<file path="src/rtl/fft_stage_sequencer_pkg.sv">
// Shared definitions for the FFT stage sequencer and stage controller.
// State encodings and default frame geometry.
package fft_stage_sequencer_pkg;

    typedef enum logic [1:0] {
        S_IDLE = 2'd0,
        S_RUN  = 2'd1,
        S_GAP  = 2'd2,
        S_DONE = 2'd3
    } seq_state_e;

    localparam int DEF_NUMSTAGES = 5;
    localparam int DEF_STAGE_W   = 3;
    localparam int DEF_TIMEOUT   = 64;

    function automatic logic is_busy(seq_state_e s);
        return s != S_IDLE;
    endfunction

endpackage

</file>
<file path="src/rtl/fft_stage_sequencer_toggle_edge_det.sv">
// Toggle-level handshake detector: one pulse per change of d.
// Holds the registered copy of d; reusable for any toggle handshake.
module toggle_edge_det (
    input  logic clk,
    input  logic rst_n,
    input  logic d,
    output logic toggle
);

    logic done_q;
    logic done_d;

    always_comb begin
        done_d = d;
    end

    always_ff @(posedge clk or negedge rst_n) begin
        if (!rst_n) begin
            done_q <= 1'b0;
        end else begin
            done_q <= done_d;
        end
    end

    assign toggle = d ^ done_q;

endmodule

</file>
<file path="src/rtl/fft_stage_sequencer.sv">
// Frame-level sequencer stepping the stage controller through all FFT stages.
// Optional per-stage watchdog enabled by defining FFT_SEQ_TIMEOUT_EN.
module fft_stage_sequencer
    import fft_stage_sequencer_pkg::*;
#(
    parameter int NUMSTAGES = DEF_NUMSTAGES,
    parameter int STAGE_W   = DEF_STAGE_W,
    parameter int TIMEOUT   = DEF_TIMEOUT
) (
    input  logic               clk,
    input  logic               rst_n,
    input  logic               start,
    input  logic               stage_done,
    output logic               stage_en,
    output logic [STAGE_W-1:0] stage_num,
    output logic               busy,
    output logic               frame_done,
    output logic               seq_err
);

    localparam logic [STAGE_W-1:0] LAST = STAGE_W'(NUMSTAGES - 1);

    if ((2 ** STAGE_W) < NUMSTAGES || TIMEOUT < 2) begin : g_bad_cfg
        $error("fft_stage_sequencer: bad STAGE_W/NUMSTAGES/TIMEOUT");
    end

    seq_state_e         state_q, state_d;
    logic [STAGE_W-1:0] stage_num_q, stage_num_d;
    logic               toggle;

    toggle_edge_det u_tdet (
        .clk    (clk),
        .rst_n  (rst_n),
        .d      (stage_done),
        .toggle (toggle)
    );

`ifdef FFT_SEQ_TIMEOUT_EN
    localparam int WD_W = $clog2(TIMEOUT + 1);
    localparam logic [WD_W-1:0] WD_LAST = WD_W'(TIMEOUT - 1);

    logic [WD_W-1:0] wd_q, wd_d;
    logic            seq_err_q, seq_err_d;
`endif

    always_comb begin
        state_d     = state_q;
        stage_num_d = stage_num_q;
`ifdef FFT_SEQ_TIMEOUT_EN
        wd_d        = wd_q;
        seq_err_d   = seq_err_q;
`endif
        unique case (state_q)
            S_IDLE: begin
                if (start) begin
                    state_d     = S_RUN;
                    stage_num_d = '0;
`ifdef FFT_SEQ_TIMEOUT_EN
                    wd_d        = '0;
`endif
                end
            end
            S_RUN: begin
                if (toggle) begin
                    state_d = (stage_num_q == LAST) ? S_DONE : S_GAP;
`ifdef FFT_SEQ_TIMEOUT_EN
                end else if (wd_q == WD_LAST) begin
                    // stalled stage: abandon the frame, no frame_done
                    state_d     = S_IDLE;
                    stage_num_d = '0;
                    seq_err_d   = 1'b1;
                end else begin
                    wd_d = wd_q + 1'b1;
`endif
                end
            end
            S_GAP: begin
                state_d     = S_RUN;
                stage_num_d = stage_num_q + 1'b1;
`ifdef FFT_SEQ_TIMEOUT_EN
                wd_d        = '0;
`endif
            end
            S_DONE: begin
                state_d     = S_IDLE;
                stage_num_d = '0;
            end
            default: begin
                state_d     = S_IDLE;
                stage_num_d = '0;
            end
        endcase
    end

    always_ff @(posedge clk or negedge rst_n) begin
        if (!rst_n) begin
            state_q     <= S_IDLE;
            stage_num_q <= '0;
        end else begin
            state_q     <= state_d;
            stage_num_q <= stage_num_d;
        end
    end

`ifdef FFT_SEQ_TIMEOUT_EN
    always_ff @(posedge clk or negedge rst_n) begin
        if (!rst_n) begin
            wd_q      <= '0;
            seq_err_q <= 1'b0;
        end else begin
            wd_q      <= wd_d;
            seq_err_q <= seq_err_d;
        end
    end

    assign seq_err = seq_err_q;
`else
    assign seq_err = 1'b0;
`endif

    assign stage_en   = (state_q == S_RUN);
    assign busy       = is_busy(state_q);
    assign frame_done = (state_q == S_DONE);
    assign stage_num  = stage_num_q;

endmodule

</file>
<file path="config.mk">
export PLATFORM = ihp-sg13g2
export DESIGN_NAME = fft_stage_sequencer
export DESIGN_NICKNAME = d
export VERILOG_FILES = /design/src/rtl/fft_stage_sequencer_pkg.sv /design/src/rtl/fft_stage_sequencer_toggle_edge_det.sv /design/src/rtl/fft_stage_sequencer.sv
export SDC_FILE = /design/constraint.sdc
export NUM_CORES = 1
export LEC_CHECK = 0
export BUFFER_PORTS_ARGS = -buffer_cell sg13g2_buf_2
export CAP_MARGIN = 20
export CELL_PAD_IN_SITES_DETAIL_PLACEMENT = 2
export CELL_PAD_IN_SITES_GLOBAL_PLACEMENT = 2
export CORE_AREA = 25 25 88 91
export DETAILED_ROUTE_END_ITERATION = 8
export DIE_AREA = 0 0 113 116
export MAX_ROUTING_LAYER = Metal4
export PLACE_DENSITY_LB_ADDON = 0.1
export SYNTH_ARGS = -nofsm -noshare
export SYNTH_HDL_FRONTEND = slang
export SYNTH_SLANG_ARGS = --single-unit
</file>
<file path="constraint.sdc">
create_clock -name clk -period 1.4 [get_ports clk]
set_input_delay 0.14 -clock clk [delete_from_list [all_inputs] [get_ports clk]]
set_output_delay 0.14 -clock clk [all_outputs]
set_load 0.03 [all_outputs]
</file>
# Word-level counts from Yosys, hierarchy flattened
# Cells that the tools add are included.
totals:
  register_bits: 6
  input_bits: 4
  out_inout_bits: 7
op_classes:
  n_addsub: 1
  eq_ne: 6
  n_mux: 6
  bitwise: 1
  n_reduce_logical: 5
op_table:
  columns: ["op", "count"]
  rows:
  - ["case mux 3 bit (3 select lines)", 1]
  - ["case mux 2 bit (4 select lines)", 1]
  - ["equality test 2 bit, second input constant", 2]
  - ["2-to-1 mux 2 bit", 2]
  - ["AND reduction 2 bit", 2]
  - ["adder 3 x 1 -> 3 bit, second input constant", 1]
  - ["equality test 3 bit, second input constant", 1]
  - ["2-to-1 mux 3 bit", 1]
  - ["nonzero test 3 bit", 1]
  - ["equality test 2 x 1 -> 1 bit, second input constant", 1]
  - ["logical NOT 2 bit", 1]
  - ["inequality test 2 x 1 -> 1 bit, second input constant", 1]
  - ["inequality test 2 bit, second input constant", 1]
  - ["nonzero test 2 bit", 1]
  - ["2-to-1 mux 1 bit", 1]
  - ["bitwise XOR 1 bit", 1]

# Logic depth before layout (Yosys ltp)
# Gate-level depths: netlist of run 1.
depth:
  word_depth: 4
  depth_mapped: 3
  ltp_nobuf: 3

# Hierarchy
# From an unflattened synthesis of run 1, not the netlist that was laid out.
unflattened:
  hier_cells: 28
  area_unflattened_um2: 520.7
by_module_without_submodules:
  columns: ["module", "n_inst", "cells_each", "area_per_inst_um2", "seq_area_each_um2"]
  rows:
  - ["fft_stage_sequencer", 1, 26, 457.2, 244.9]
  - ["toggle_edge_det", 1, 2, 63.5, 49.0]

# Least setup slack after synthesis of run 1
# OpenSTA, ideal clock, no wires.
synth_path:
  path_kind: "reg-to-reg"
  from: "register stage_num_q[0] (netlist: stage_num[0])"
  to: "register stage_num_q[2] (netlist: stage_num[2])"
  t_arrival_ns: 0.560
  t_required_ns: 1.272
  setup_slack_ns: 0.712
  path_stages_with_launch: 4
  path_buffers: 0
  period_less_slack_ns: 0.688
  path_cell_list: "dfrbpq_1 nand2_1 xor2_1 o21ai_1"
synth_via:
  elab_chain_len: 2
synth_lines:
  columns: ["item", "line", "rtl"]
  rows:
  - ["from (decl)", "fft_stage_sequencer.sv:28", "logic [STAGE_W-1:0] stage_num_q, stage_num_d;"]
  - ["from (signal assigned)", "fft_stage_sequencer.sv:101", "stage_num_q <= stage_num_d;"]
  - ["adder 3 x 1 -> 3 bit", "fft_stage_sequencer.sv:79", "stage_num_d = stage_num_q + 1'b1;"]
  - ["case mux 3 bit (3 select lines)", "fft_stage_sequencer.sv:53", "unique case (state_q)"]
# No other way between the ends.
# A chain may end at the register's enable or synchronous reset.

# Final worst setup path of run 1
layout_path:
  from: "register state_q[0]"
  to: "output port stage_en"
layout_via:
  elab_chain_len: 1
layout_lines:
  columns: ["item", "line", "rtl"]
  rows:
  - ["from (decl)", "fft_stage_sequencer.sv:27", "seq_state_e state_q, state_d;"]
  - ["from (signal assigned)", "fft_stage_sequencer.sv:100", "state_q <= state_d;"]
  - ["equality test 2 x 1 -> 1 bit", "fft_stage_sequencer.sv:121", "assign stage_en = (state_q == S_RUN);"]
  - ["to (decl)", "fft_stage_sequencer.sv:14", "output logic stage_en,"]
# No other way between the ends.

==> key figures, run 1 <==
Timing
  – Final hold slack: 0.0912 ns
  – Final Cycle Share: 56.4%
  – Setup TNS: 0 ns
  – # setup viols final: 0
  – Worst Tran Pin Value: 0.136 ns
  – Fin. Hold Viols: 0
  – Worst relative slew slack: 94.6%
  – RSZ-0062 raised after global routing: false
  – Fmax: approximately 1300 MHz
  – Fin. max-slew vios: 0
  – Clk_skew: between 0.006 and 0.007 ns
  – Final worst path period need: 0.789 ns
  – Max-fanout violation count: 0

Status
  – Status: finished, final reports clean

Drt
  – DR WL/cell: slightly below 30 um
  – Metal2 wire length: 523 um
  – WL final: 1.20 mm
  – DR pass1 iterations: 2
  – Metal4 routed WL: 0 um
  – Wire length on Metal3: 674 um
  – 1st-iter DRT viols: 9
  – Via count of the routed design: 236
  – Residual DRC: 0
  – Vias per cell: between 5 and 6
  – Routed Antenna Nets: 0

Placement
  – Port bufs: 9
  – DPL Wire Length: slightly below 1 mm
  – Final Wtd Congestion: 0.586

Yosys
  – Number of synthesized register bits: 6
  – Seq/Total Area, Yosys: 56.3%
  – Yosys cell types: 17
  – Yosys warnings: 1
  – Mapped Cells: 30
  – Post-synth net total: 34
  – Post-Syn Area: 523 um2
  – Avg Cell Area, Syn: 17.4 um2

Clock network
  – CTS tree: done
  – TritonCTS buffer count: 3
  – Setup bufs post-CTS: 0
  – Clock sinks: 6
  – CTS resizes: 0
  – Worst-skew pair later-pin latency: 0.15 ns
  – Clock buffer depth: 2
  – Clock Pin Slew Worst Setup and Hold Paths: 0.04 ns
  – # hold bufs at CTS: 0
  – Clock Tree Root: buf_2
  – H-tree depth: 1

Setup path
  – FF-to-FF Start: state_q[0]$_DFFE_PN0P_
  – Crit Path Category: reg2out
  – RR Endpoint: stage_num[0]$_DFFE_PN0P_
  – Reg2Reg Setup Slack: 0.76 ns
  – CP max FO: 6
  – Worst Path Arrival: approximately 0.65 ns
  – Worst Reg-to-Reg Cells: 3
  – CP Capture Type: output pin
  – CP startpoint kind: flop
  – Worst EP required: 1.26 ns

Floorplanning
  – Die area: 13100 um2
  – Die width: ~110 um
  – Die span in y: 116 um
  – Tapcells: 0
  – # IOs: 11
  – Core ar.: 4010 um2
  – Row count: 17
  – Starting Density: 13.0%

Global route
  – First-pass GRT wire length: 1.81 mm
  – Vias in the first global route: 264
  – Largest net degree at the start of global routing: 7
  – GRT overflow: 0
  – GRT Total Usage: 2.02%
  – Initial antenna violation count: 0

Power and ir drop
  – Final Power: 0.642 mW
  – PwrDens: 1030 nW/um2
  – Leakage: about 210 nW
  – Max VDD drop: 1740 uV

Finish
  – Filler Cell Count: 302
  – Area growth syn-to-layout: 19.4%
  – Diode count: 0
  – Post-layout util: between 10% and 20%
  – Layout Nets: 47
  – Share of post-route cells with drive strength above 1: 34.1%

Worst hold path
  – Hold Path Origin: stage_done
  – Hold Path Depth: 1
  – Hold Crit Class: in2reg
  – Endpoint with the worst hold slack: u_tdet.done_q$_DFF_PN0_

Job
  – Total of max-cap violations: 0
## Yosys cell counts
| master | count | share of area [%] |
|---|---|---|
| tielo | 1 | 1.4 |
| xnor2_1 | 2 | 5.6 |
| dfrbpq_1 | 6 | 56 |
| nor2b_2 | 2 | 4.9 |
| o21ai_1 | 3 | 5.2 |
| nand3_1 | 2 | 3.5 |
| nand2b_1 | 2 | 3.5 |
| buf_1 | 1 | 1.4 |
| or2_1 | 1 | 1.7 |
| xor2_1 | 1 | 2.8 |
| a22oi_1 | 1 | 2.1 |
| nor2b_1 | 1 | 1.7 |
| nor2_1 | 2 | 2.8 |
| a21oi_1 | 1 | 1.7 |
| inv_1 | 1 | 1.0 |
| and2_1 | 1 | 1.7 |
| nand2_1 | 2 | 2.8 |
## cells in the final DEF, fill, tap and decap left out
cell,n
nor2_1,2
nor2b_2,2
a21oi_1,1
tielo,1
nor2b_1,1
and2_1,1
xor2_1,1
inv_1,1
nand2b_1,2
o21ai_1,3
xnor2_1,2
nand2_1,2
buf_2,12
or2_1,1
dfrbpq_1,6
nand3_1,2
a22oi_1,1
## per-stage QoR
stage | std cells | instance area [um2] | setup slack, ns
6_report | 41 | 624 | 0.611
5_1_grt | 41 | 624 | 0.551
4_1_cts | 41 | 624 | 0.599
3_5_place_dp | 38 | 597 | 0.765
3_3_place_gp | 38 | 597 | 0.758
2_1_floorplan | 30 | 523 | 0.712
## layer usage
metal   part of all wire (%)  up-vias  track usage (%)
Metal4                     0        0                0
Metal1                     -      123                -
Metal3                    56        0             2.83
Metal5                     0        -                -
Metal2                    44      113             3.02
## power by group
group | total [mW] | switching (mW) | internal [mW]
logic | 0.214 | 0.123 | 0.0915
registers | 0.344 | 0.0442 | 0.300
clock network | 0.0833 | 0.0410 | 0.0421
## worst max-delay path by stage
| stage | slack [ns] | end | from | depth (start not counted) |
|---|---|---|---|---|
| after floorplan | 0.71 | stage_num[2]$_DFFE_PN0P_ | stage_num[0]$_DFFE_PN0P_ | 3 |
| after CTS | 0.60 | stage_en | state_q[0]$_DFFE_PN0P_ | 2 |
| after global routing | 0.55 | stage_en | state_q[0]$_DFFE_PN0P_ | 2 |
| after detailed placement | 0.76 | stage_num[2]$_DFFE_PN0P_ | stage_num[0]$_DFFE_PN0P_ | 3 |
| after global placement | 0.76 | stage_num[0]$_DFFE_PN0P_ | state_q[1]$_DFFE_PN0P_ | 2 |
| final | 0.61 | stage_en | state_q[0]$_DFFE_PN0P_ | 2 |
## layout make-up
| cell class | count | area (um2) | share of cell area [%] |
|---|---|---|---|
| Clock buffer | 3 | 27.2 | 4.36 |
| Timing Repair Buffer | 9 | 81.6 | 13.1 |
| Sequential cell | 6 | 294 | 47.1 |
| Tie cell | 1 | 7.26 | 1.16 |
| Multi-Input combinational cell | 21 | 209 | 33.4 |
| Inverter | 1 | 5.44 | 0.872 |
## registers in the layout, summed over array words and instances (netlist names)
name,count
stage_num,3
state_q,2
u_tdet.done_q,1
## worst max-delay path, cell delays in order (launching register included)
cell	delay (ns)
dfrbpq_1	0.23
nor2b_2	0.14
buf_2	0.13
## cells by family after synthesis
logic type,Yosys count,share of synthesized area (%)
flops,6,56.3
xor+xnor,3,8.33
other cells,1,1.39
compound gates,5,9.02
buf+inv,2,2.43
simple gates,13,22.6
No activity file was read; power rests on OpenSTA's default activity.
==> run 2, diff against run 1 <==
==> constraint.sdc (replaced) <==
create_clock -name clk -period 0.8 [get_ports clk]
set_input_delay 0.08 -clock clk [delete_from_list [all_inputs] [get_ports clk]]
set_output_delay 0.08 -clock clk [all_outputs]
set_load 0.03 [all_outputs]
==> key figures, run 2 (synthesis gave the netlist of run 1 again) <==
Placement
  – Cell count after placement: 38
  – Port bufs: 9
  – DPL Wire Length: slightly below 1 mm
  – Final Wtd Congestion: 0.586

Timing
  – Fin. max-slew vios: 0
  – # setup viols final: 0
  – Fin. Hold Viols: 0
  – Final Cycle Share: ~90%
  – Worst relative slew slack: about 95%
  – Final worst path period need: 0.721 ns
  – Clk_skew: between 0.004 and 0.005 ns
  – Worst Tran Pin Value: around 0.13 ns
  – Setup TNS: 0 ns
  – Fmax: 1390 MHz
  – RSZ-0062 raised after global routing: false
  – Max-fanout violation count: 0

Drt
  – Vias per cell: around 5.6
  – Wire length on Metal3: around 640 um
  – Routed Antenna Nets: 0
  – Metal4 routed WL: around 5 um
  – Residual DRC: 0
  – DR pass1 iterations: 2
  – Via count of the routed design: 231
  – 1st-iter DRT viols: 12
  – Metal2 wire length: 544 um
  – WL final: between 1 and 1.5 mm
  – DR WL/cell: around 29 um

Global route
  – First-pass GRT wire length: 1.81 mm
  – Initial antenna violation count: 0
  – GRT overflow: 0
  – Largest net degree at the start of global routing: 7
  – GRT Total Usage: 1.98%
  – Vias in the first global route: approximately 260

Finish
  – Largest register FFs: 3
  – Share of post-route cells with drive strength above 1: about a third
  – Most frequent cells in the layout: 12 x buf_2, 6 x dfrbpq_1, 3 x o21ai_1
  – Fin cells: 41
  – Layout Nets: 47
  – Diode count: 0
  – Filler Cell Count: 313
  – Area growth syn-to-layout: 19.4%
  – Most common cell after layout, fill and taps aside: buf_2
  – Post-layout util: ~16%

Power and ir drop
  – Internal Dissipation: 0.758 mW
  – Final Power: 1.12 mW
  – Switching share of total power: 32.1%
  – Leakage: 210 nW
  – Max VDD drop: 4460 uV
  – Net Switching: 0.359 mW
  – Comb power frac: 33.1%
  – PwrDens: between 1500 and 2000 nW/um2
  – Clock power frac: 12.9%
  – Sequential Power Share: 54.0%

Status
  – Status: finished, final reports clean

Floorplanning
  – Die area: between 10000 and 15000 um2
  – Die span in y: 116 um
  – Core ar.: 4010 um2
  – Row count: 17
  – Starting Density: 13.0%
  – Die width: 113 um
  – Tapcells: 0
  – # IOs: 11

Setup path
  – RR Endpoint: stage_num[2]$_DFFE_PN0P_
  – CP max FO: 6
  – Worst EP required: 0.72 ns
  – CP startpoint kind: flop
  – Worst Path Arrival: 0.64 ns
  – Worst Reg-to-Reg Cells: 3
  – CP Capture Type: output pin
  – FF-to-FF Start: stage_num[0]$_DFFE_PN0P_
  – Crit Path Category: reg2out
  – Reg2Reg Setup Slack: 0.15 ns

Worst hold path
  – Hold Path Origin: stage_done
  – Endpoint with the worst hold slack: u_tdet.done_q$_DFF_PN0_
  – Hold Path Depth: 1
  – Hold Crit Class: in2reg

Clock network
  – # hold bufs at CTS: 0
  – Clock buffer depth: 2
  – H-tree depth: 1
  – Clock Pin Slew Worst Setup and Hold Paths: 0.04 ns
  – Setup bufs post-CTS: 0
  – CTS tree: done
  – Clock Tree Root: buf_2
  – Worst-skew pair later-pin latency: 0.15 ns
  – CTS resizes: 0
  – Clock sinks: 6
  – TritonCTS buffer count: 3

Job
  – Total of max-cap violations: 0
run 2: how the worst max path moves through the flow:
stage	to	start	slack [ns]	depth (start not counted)
2_1_floorplan	stage_num[2]$_DFFE_PN0P_	stage_num[0]$_DFFE_PN0P_	0.11	3
3_3_place_gp	stage_num[2]$_DFFE_PN0P_	stage_num[0]$_DFFE_PN0P_	0.16	3
3_5_place_dp	stage_num[2]$_DFFE_PN0P_	stage_num[0]$_DFFE_PN0P_	0.16	3
4_1_cts	stage_en	state_q[0]$_DFFE_PN0P_	0.06	2
5_1_grt	stage_en	state_q[0]$_DFFE_PN0P_	0.01	2
6_report	busy	state_q[1]$_DFFE_PN0P_	0.08	2
run 2: cell type report:
class,instances,area (um2),area share [%]
Tie cell,1,7.26,1.16
Inverter,1,5.44,0.872
Sequential cell,6,294,47.1
Timing Repair Buffer,9,81.6,13.1
Multi-Input combinational cell,21,209,33.4
Clock buffer,3,27.2,4.36
run 2: power groups by stage:
stage / clock network, mW / logic, mW / registers [mW]
finish: 0.144 / 0.370 / 0.604
detailed placement: 0 / 0.383 / 0.612
global route: 0.164 / 0.414 / 0.619
global placement: 0 / 0.386 / 0.613
floorplan: 0 / 0.223 / 0.627
CTS: 0.153 / 0.386 / 0.606
run 2: metal layers:
metal   up-vias  part of all wire (%)  track usage, %
Metal5        -                     0               -
Metal1      124                     -               -
Metal2      105                    46            3.02
Metal4        0                  0.42               0
Metal3        2                    54            2.72
run 2: through the flow:
stage,hold slack [ns],instance area (um2),setup slack [ns]
after floorplan,0.112,523,0.112
after global placement,0.183,597,0.162
after detailed placement,0.185,597,0.161
after CTS,0.0283,624,0.0574
after global routing,0.0248,624,0.0125
final,0.0326,624,0.0793
run 2: worst max-delay path, cell delays in order, from the launching register on:
cell and delay (ns):
dfrbpq_1 0.25, or2_1 0.13, buf_2 0.12
==> run 3, diff against run 2 <==
--- a/config.mk
+++ b/config.mk
@@ -9,9 +9,10 @@
 export CAP_MARGIN = 20
 export CELL_PAD_IN_SITES_DETAIL_PLACEMENT = 2
 export CELL_PAD_IN_SITES_GLOBAL_PLACEMENT = 2
-export CORE_AREA = 25 25 88 91
+export CORE_AREA = 18 18 81 84
+export CTS_BUF_LIST = sg13g2_buf_8
 export DETAILED_ROUTE_END_ITERATION = 8
-export DIE_AREA = 0 0 113 116
+export DIE_AREA = 0 0 99 102
 export MAX_ROUTING_LAYER = Metal4
 export PLACE_DENSITY_LB_ADDON = 0.1
 export SYNTH_ARGS = -nofsm -noshare
==> key figures, run 3 (synthesis gave the netlist of run 1 again) <==
Setup path
  – Worst EP required: 0.72 ns
  – CP max FO: 6
  – Worst Path Arrival: 0.60 ns
  – Crit-path slowest cell: dfrbpq_1
  – Max incr delay on CP: 0.24 ns
  – RR Endpoint: stage_num[2]$_DFFE_PN0P_
  – CP top delay family: flip-flops
  – Reg2Reg Setup Slack: 0.16 ns
  – Crit path cell chain: or2_1, buf_2
  – Worst Reg-to-Reg Cells: 3
  – FF-to-FF Start: stage_num[0]$_DFFE_PN0P_
  – CP startpoint kind: flop
  – Crit Path Category: reg2out
  – CP Buf/Inv Count: 1
  – CP Capture Type: output pin

Drt
  – Vias per cell: 5.37
  – WL final: 1.12 mm
  – Via count of the routed design: 220
  – Metal4 routed WL: 0 um
  – Wire length on Metal3: ~600 um
  – Metal2 wire length: 517 um
  – Residual DRC: 0
  – DR WL/cell: 27.2 um
  – Routed Antenna Nets: 0
  – 1st-iter DRT viols: 15
  – DR pass1 iterations: 2

Finish
  – Cell area after layout: 668 um2
  – Most common cell after layout, fill and taps aside: buf_2
  – Share of post-route cells with drive strength above 1: 34.1%
  – Most frequent cells in the layout: 9 x buf_2, 6 x dfrbpq_1, 3 x o21ai_1, 3 x buf_8
  – Area growth syn-to-layout: 27.8%
  – Diode count: 0
  – Layout Nets: 47
  – Largest register FFs: 3

Floorplanning
  – # IOs: 11
  – Row count: 17
  – Die span in y: between 100 and 150 um
  – Die width: 99 um
  – Die area: 10100 um2
  – Tapcells: 0
  – Starting Density: 13.0%
  – Core ar.: 4010 um2

Worst hold path
  – Hold Path Depth: 1
  – Endpoint with the worst hold slack: u_tdet.done_q$_DFF_PN0_
  – Hold Path Origin: stage_done
  – Hold Crit Class: in2reg

Timing
  – Final Cycle Share: 84.4%
  – Worst relative slew slack: 95.2%
  – # setup viols final: 0
  – Final worst path period need: 0.675 ns
  – Fin. Hold Viols: 0
  – Post-route setup slack: 0.125 ns
  – Worst Tran Pin Value: about 0.12 ns
  – Max-fanout violation count: 0
  – Fin. max-slew vios: 0
  – RSZ-0062 raised after global routing: false
  – Fmax: 1480 MHz
  – Clk_skew: 0.000252 ns
  – Setup TNS: 0 ns

Placement
  – Port bufs: 9
  – Final Wtd Congestion: 0.595
  – DPL Wire Length: 914 um
  – DP Area: 597 um2
  – DP Worst Slack: between 0.15 and 0.2 ns

Global route
  – Metal3 usage: 3.20%
  – GRT Total Usage: between 2 and 3%
  – Most Used Layer, Global Route: Metal2
  – Initial antenna violation count: 0
  – Largest net degree at the start of global routing: 7
  – GRT overflow: 0
  – Vias in the first global route: 285
  – GR Util Metal4: 0%
  – First-pass GRT wire length: between 1.5 and 2 mm
  – Grt Metal2 use: 4.23%

Power and ir drop
  – Leakage: 210 nW
  – Net Switching: 0.377 mW
  – PwrDens: 2010 nW/um2
  – Sequential Power Share: between 40 and 50%
  – Comb power frac: 27.8%
  – Internal Dissipation: 0.962 mW
  – Clock power frac: 27.2%
  – Switching share of total power: 28.2%
  – Max VDD drop: roughly 7400 uV

Clock network
  – Clock buffer depth: 2
  – Setup bufs post-CTS: 0
  – H-tree depth: 1
  – Worst-skew pair later-pin latency: 0.12 ns
  – CTS resizes: 0
  – # hold bufs at CTS: 0
  – Clock sinks: 6
  – TritonCTS buffer count: 3
  – CTS tree: done
  – Clock Pin Slew Worst Setup and Hold Paths: 0.02 ns
  – Clock Tree Root: buf_8

Status
  – Status: finished, final reports clean

Job
  – Total of max-cap violations: 0
## run 3: final cells by class
cell class | count | area (um2)
Timing Repair Buffer | 9 | 81.6
Inverter | 1 | 5.44
Fill cell | 303 | 3340
Multi-Input combinational cell | 21 | 209
Tie cell | 1 | 7.26
Sequential cell | 6 | 294
Clock buffer | 3 | 70.8
## run 3: worst max-delay path by stage
stage / cells after the start / slack (ns) / to / start
after floorplan: 3 / 0.11 / stage_num[2]$_DFFE_PN0P_ / stage_num[0]$_DFFE_PN0P_
after CTS: 2 / 0.11 / stage_en / state_q[0]$_DFFE_PN0P_
final: 2 / 0.12 / busy / state_q[1]$_DFFE_PN0P_
after global routing: 2 / 0.08 / stage_en / state_q[0]$_DFFE_PN0P_
after global placement: 3 / 0.16 / stage_num[2]$_DFFE_PN0P_ / stage_num[0]$_DFFE_PN0P_
after detailed placement: 3 / 0.16 / stage_num[2]$_DFFE_PN0P_ / stage_num[0]$_DFFE_PN0P_
## run 3: power by group through the flow
stage | clock [mW] | sequential [mW] | combinational, mW
after floorplan | 0 | 0.627 | 0.223
after global placement | 0 | 0.607 | 0.390
after detailed placement | 0 | 0.609 | 0.381
after CTS | 0.371 | 0.607 | 0.383
after global routing | 0.395 | 0.615 | 0.407
final | 0.365 | 0.601 | 0.373
## run 3: metal layers
layer	share of wire (%)	up-vias
Metal4	0	0
Metal2	46	97
Metal5	0	-
Metal3	54	0
Metal1	-	123
## run 3: metrics by stage
stage | util (%) | instances | power [mW] | hold slack (ns)
3_3_place_gp | 14.9 | 38 | 0.996 | 0.183
3_5_place_dp | 14.9 | 38 | 0.990 | 0.184
4_1_cts | 16.7 | 41 | 1.36 | 0.0563
2_1_floorplan | - | 30 | 0.850 | 0.112
6_report | 16.7 | 41 | 1.34 | 0.0589
5_1_grt | 16.7 | 41 | 1.42 | 0.0544
